## src/rtl/fp_mult_pkg.sv

```systemverilog
// rtl/fp_mult_pkg.sv - fixed-point multiplier defaults, types and Q8.24 constants
package fp_mult_pkg;

    localparam int DEFAULT_DATA_WIDTH      = 32;
    localparam int DEFAULT_FRACTIONAL_BITS = 24;
    localparam int DEFAULT_INTEGER_BITS    = DEFAULT_DATA_WIDTH - DEFAULT_FRACTIONAL_BITS;
    localparam int STATS_W                 = 16;

    typedef logic signed [DEFAULT_DATA_WIDTH-1:0] fixed_t;

    localparam fixed_t FIX_ZERO    = 32'h0000_0000;
    localparam fixed_t FIX_ONE     = 32'h0100_0000;
    localparam fixed_t FIX_HALF    = 32'h0080_0000;
    localparam fixed_t FIX_NEG_ONE = 32'hFF00_0000;

endpackage

```

## src/rtl/fp_mult.sv

```systemverilog
// rtl/fp_mult.sv - signed fixed-point multiply, truncating, wrapping on overflow
module fp_mult #(
    parameter int DATA_WIDTH      = 32,
    parameter int FRACTIONAL_BITS = 24
) (
    input  logic signed [DATA_WIDTH-1:0] a,
    input  logic signed [DATA_WIDTH-1:0] b,
    output logic signed [DATA_WIDTH-1:0] p
);

    logic signed [2*DATA_WIDTH-1:0] full;
    logic                           unused_bits;

    assign full = a * b;
    // Dropping the low fractional bits truncates toward -inf; the top bits simply wrap.
    assign p           = full[DATA_WIDTH+FRACTIONAL_BITS-1:FRACTIONAL_BITS];
    assign unused_bits = ^{full[2*DATA_WIDTH-1:DATA_WIDTH+FRACTIONAL_BITS], full[FRACTIONAL_BITS-1:0]};

endmodule

```

## src/rtl/rr_arbiter.sv

```systemverilog
// rtl/rr_arbiter.sv - round-robin arbiter with internal rotating priority pointer
module rr_arbiter #(
    parameter  int NUM_REQ = 4,
    localparam int ID_W    = $clog2(NUM_REQ)
) (
    input  logic               clk,
    input  logic               reset,
    input  logic [NUM_REQ-1:0] req,
    input  logic               enable,
    output logic [NUM_REQ-1:0] grant,
    output logic [ID_W-1:0]    idx
);

    logic [ID_W-1:0] rr_ptr;
    logic            found;
    int              j;

    // Scan from rr_ptr upward, wrapping, and take the first active request.
    always_comb begin
        grant = '0;
        idx   = '0;
        found = 1'b0;
        j     = 0;
        for (int k = 0; k < NUM_REQ; k++) begin
            j = int'(rr_ptr) + k;
            if (j >= NUM_REQ) begin
                j = j - NUM_REQ;
            end
            if (enable && !found && req[j]) begin
                found    = 1'b1;
                grant[j] = 1'b1;
                idx      = ID_W'(j);
            end
        end
    end

    always_ff @(posedge clk) begin
        if (reset) begin
            rr_ptr <= '0;
        end else if (|grant) begin
            rr_ptr <= (idx == ID_W'(NUM_REQ - 1)) ? '0 : idx + 1'b1;
        end
    end

endmodule

```

## src/rtl/fp_mult_arbiter.sv

```systemverilog
// rtl/fp_mult_arbiter.sv - round-robin shared fixed-point multiplier, optional FP_MULT_ARB_STATS_EN counters
module fp_mult_arbiter
    import fp_mult_pkg::*;
#(
    parameter  int NUM_REQ         = 4,
    parameter  int DATA_WIDTH      = DEFAULT_DATA_WIDTH,
    parameter  int FRACTIONAL_BITS = DEFAULT_FRACTIONAL_BITS,
    localparam int ID_W            = $clog2(NUM_REQ)
) (
    input  logic                          clk,
    input  logic                          reset,
    input  logic [NUM_REQ-1:0]            req_valid,
    output logic [NUM_REQ-1:0]            req_ready,
    input  logic [NUM_REQ*DATA_WIDTH-1:0] req_a,
    input  logic [NUM_REQ*DATA_WIDTH-1:0] req_b,
    output logic                          rsp_valid,
    input  logic                          rsp_ready,
    output logic [ID_W-1:0]               rsp_id,
    output logic [DATA_WIDTH-1:0]         rsp_data
`ifdef FP_MULT_ARB_STATS_EN
    ,
    output logic [NUM_REQ*STATS_W-1:0]    grant_count
`endif
);

    logic                         s1_valid;
    logic signed [DATA_WIDTH-1:0] s1_a;
    logic signed [DATA_WIDTH-1:0] s1_b;
    logic [ID_W-1:0]              s1_id;
    logic                         s2_valid;
    logic [DATA_WIDTH-1:0]        s2_data;
    logic [ID_W-1:0]              s2_id;

    logic                         s1_adv;
    logic                         s2_adv;
    logic                         arb_enable;
    logic [NUM_REQ-1:0]           grant;
    logic [ID_W-1:0]              grant_idx;
    logic signed [DATA_WIDTH-1:0] a_sel;
    logic signed [DATA_WIDTH-1:0] b_sel;
    logic signed [DATA_WIDTH-1:0] product;

    assign s2_adv     = !s2_valid || rsp_ready;
    assign s1_adv     = !s1_valid || s2_adv;
    // Holding the arbiter off during reset keeps req_ready low so nothing is accepted.
    assign arb_enable = s1_adv && !reset;

    rr_arbiter #(
        .NUM_REQ (NUM_REQ)
    ) u_arb (
        .clk    (clk),
        .reset  (reset),
        .req    (req_valid),
        .enable (arb_enable),
        .grant  (grant),
        .idx    (grant_idx)
    );

    assign req_ready = grant;

    // One-hot grant lets the operand mux be a plain AND-OR.
    always_comb begin
        a_sel = '0;
        b_sel = '0;
        for (int i = 0; i < NUM_REQ; i++) begin
            if (grant[i]) begin
                a_sel = a_sel | req_a[i*DATA_WIDTH +: DATA_WIDTH];
                b_sel = b_sel | req_b[i*DATA_WIDTH +: DATA_WIDTH];
            end
        end
    end

    always_ff @(posedge clk) begin
        if (reset) begin
            s1_valid <= 1'b0;
            s1_a     <= '0;
            s1_b     <= '0;
            s1_id    <= '0;
        end else if (s1_adv) begin
            s1_valid <= |grant;
            s1_a     <= a_sel;
            s1_b     <= b_sel;
            s1_id    <= grant_idx;
        end
    end

    fp_mult #(
        .DATA_WIDTH      (DATA_WIDTH),
        .FRACTIONAL_BITS (FRACTIONAL_BITS)
    ) u_mult (
        .a (s1_a),
        .b (s1_b),
        .p (product)
    );

    always_ff @(posedge clk) begin
        if (reset) begin
            s2_valid <= 1'b0;
            s2_data  <= '0;
            s2_id    <= '0;
        end else if (s2_adv) begin
            s2_valid <= s1_valid;
            s2_data  <= product;
            s2_id    <= s1_id;
        end
    end

    assign rsp_valid = s2_valid;
    assign rsp_data  = s2_data;
    assign rsp_id    = s2_id;

`ifdef FP_MULT_ARB_STATS_EN
    logic [STATS_W-1:0] count_q [NUM_REQ];

    always_ff @(posedge clk) begin
        for (int i = 0; i < NUM_REQ; i++) begin
            if (reset) begin
                count_q[i] <= '0;
            end else if (grant[i] && (count_q[i] != {STATS_W{1'b1}})) begin
                count_q[i] <= count_q[i] + 1'b1;
            end
        end
    end

    always_comb begin
        grant_count = '0;
        for (int i = 0; i < NUM_REQ; i++) begin
            grant_count[i*STATS_W +: STATS_W] = count_q[i];
        end
    end
`else
`endif

endmodule
```

## config.mk

```make
export PLATFORM = asap7
export DESIGN_NAME = fp_mult_arbiter
export DESIGN_NICKNAME = d
export VERILOG_FILES = /design/src/rtl/fp_mult_pkg.sv /design/src/rtl/fp_mult.sv /design/src/rtl/rr_arbiter.sv /design/src/rtl/fp_mult_arbiter.sv
export SDC_FILE = /design/constraint.sdc
export NUM_CORES = 2
export LEC_CHECK = 0
export BUFFER_PORTS_ARGS = -buffer_cell BUFx2_ASAP7_75t_R
export CORE_ASPECT_RATIO = 0.75
export CORE_MARGIN = 2
export CORE_UTILIZATION = 55
export CORNER = TC
export CTS_CLUSTER_DIAMETER = 15
export DETAILED_ROUTE_END_ITERATION = 8
export PLACE_DENSITY = 0.79
export REMOVE_ABC_BUFFERS = 1
export SLEW_MARGIN = 20
export SYNTH_ARGS = -nofsm -noshare
export SYNTH_HDL_FRONTEND = slang
export SYNTH_SLANG_ARGS = --single-unit
```

## constraint.sdc

```tcl
# times in ps, capacitances in fF
create_clock -name clk -period 1936 [get_ports clk]
set_input_delay 193.6 -clock clk [delete_from_list [all_inputs] [get_ports clk]]
set_output_delay 193.6 -clock clk [all_outputs]
set_load 1 [all_outputs]
```

==> metrics.txt <==
Yosys warning count=1; share of layout cells above drive strength 1=23.7%; fin crit period=1391 ps; Critical Path Sink Type=flip-flop; clk slew on worst S/H paths=27 ps; worst skew pair latency=71 ps; fillers=5037; status=finished, final reports clean; gr ovfl total=0; first-pass GRT wire length=22000 microns; vias in the first global route=39900; Non-Filler Instances=5740; FF/Latch Area=30.8 sq um; Root Driver=BUFx8; fin. max-slew vios=0; RSZ-0062 raised after global routing=no; largest net degree at the start of global routing=67; synth cell count leaders=INVx1, NOR2x1, FAx1, BUFx2, XNOR2x2; most instantiated library cell after synthesis=INVx1; worst min-delay path class=flip-flop to flip-flop; ranking of synthesized cells by area=FAx1, NOR2x1, INVx1; final core occ=57.5%; hold_buf cts=0; Row Count=101; final period utilization=71.8%; Most used DFF post-synth=DFFHQNx1; drt wl/cell=2.47 microns; R2R Setup Slk=545 ps; WS Path Type=flip-flop to flip-flop; Fin. Hold Viols=0; Yosys reg bits=104; ant diodes=0; GRT Total Usage=13.4%; Pre-antenna DRT Iters=5; DP Wirelength=11300 microns; die area=0.00129 sq mm; IO Pins=302; Core Area=0.00100 sq mm; crit start category=flip-flop; top-area cell type share of the netlist area=34.1%; H-Tree Depth=3; slowest stage delay, CP=157 ps; Critical Path RT=1990 ps; TNS Setup=0 ps; PostCTS Resize Cnt=0; Vias/cell=7.20; CTS tree=done; CP Max Fanout=43; register area share after synthesis=5.43%; synth unique cells=36; asr flop ratio synth=0%; cell accounting for the most synthesized area=FAx1; Max clock buf depth=2; Post-Syn Area=559 sq um; footprint of the multi-input gates=428 sq um; Post-CTS Setup Inserts=0; Placed Instances=5724; CP max stage cell=FAx1; Max-slew headroom=20.6%; dpl cell area=572 sq um; NumNets Final=6679; CP arrival=1445 ps; DRC violations left=0; Worst Max-Slew Pin Slew=254 ps; Final Skew=9.01 ps; clock sink count=104; Chip Width=40.8 microns; cells after synthesis=5419; Layout area overhead=2.94%; number of port buffers=301; Max Cap Viol=0; CTS Buf Count=9; gpl congestion=0.640; Initial Util=55.8%; Die Y-Extent=31.6 microns; final instance area=575 sq um; initial DRC count=1184; f_max=0.719 GHz; Vias=41300; Post-DRT Antenna Nets=0; Routed WL=14200 microns; Setup violations, final=0; syn_area_per_cell=0.103 sq um
==> critical path: cells and delay by family (launching register included) <==
family                   cells  cell delay (ps)
XOR/XNOR                     2               77
buffers and inverters        6              262
AO/OA/AOI/OAI                7              159
flip-flops                   1              148
AND/OR/NAND/NOR              2               73
adder cells (fa/ha/maj)     12              646
==> cell type report <==
| cell class | instances | area share [%] |
|---|---|---|
| flip-flops and latches | 104 | 5.36 |
| multi-input cells | 3230 | 74.4 |
| inverters | 1765 | 13.4 |
| repair buffers | 372 | 4.89 |
| well taps | 253 | 1.28 |
| clock inverters | 7 | 0.383 |
| clock buffers | 9 | 0.274 |
==> logic make-up after synthesis <==
kind of cell    synth area share (%)
compound gates                  9.42
xor+xnor                        8.10
fa+ha+maj                       36.1
buf+inv                         18.0
flops                           5.43
simple gates                    23.0
==> final timing paths <==
check	depth (start not counted)	from	to
worst max register to register	29	s1_a[31]	rsp_data[31]
worst min-delay path	1	rsp_data[30]	rsp_data[30]
worst min register to register	1	rsp_data[30]	rsp_data[30]
worst max-delay path	29	s1_a[31]	rsp_data[31]
==> cell usage in the layout, fill, tap and decap left out, types with 5 or more instances in the layout <==
cell / count
INVx1: 1764
NOR2x1: 940
FAx1: 934
BUFx2: 301
XNOR2x2: 177
AND2x2: 163
OR2x2: 157
AO21x1: 156
OA211x2: 107
XOR2x2: 102
NAND2x1: 87
MAJx2: 84
BUFx3: 71
DFFHQNx1: 69
OA21x2: 68
OR3x1: 64
AO221x1: 63
DFFHQNx2: 35
AND3x1: 27
OAI21x1: 23
AOI21x1: 17
AO222x2: 14
OR4x1: 9
BUFx8: 9
AND4x1: 6
AOI211x1: 5
OR5x1: 5
AO32x1: 5
==> metrics by stage <==
step / setup slack, ps / hold WS (ps)
CTS: 553 / 58.3
finish: 545 / 55.6
floorplan: 561 / 50.5
detailed placement: 557 / 58.6
global placement: 574 / 58.9
global route: 494 / 58.7
==> per-layer routing <==
| metal | wire length [microns] | vias up | track usage, % |
|---|---|---|---|
| M1 | - | 13500 | - |
| M2 | 3950 | 22800 | 30.4 |
| M3 | 6250 | 4634 | 24.3 |
| M4 | 3430 | 411 | 8.95 |
| M5 | 406 | 44 | 2.19 |
| M6 | 123 | 0 | 0.905 |
| M7 | 0 | - | 0 |
==> state kept, by name (all words and copies together) (netlist names) <==
signal / cells
s1_valid: 1
s1_b: 32
rsp_data: 32
s1_id: 2
u_arb.rr_ptr: 2
s1_a: 32
rsp_valid: 1
rsp_id: 2
Power is left out: the tool's default activity adds up to more than one toggle a clock period on the data nets, which glitch-free logic cannot reach.
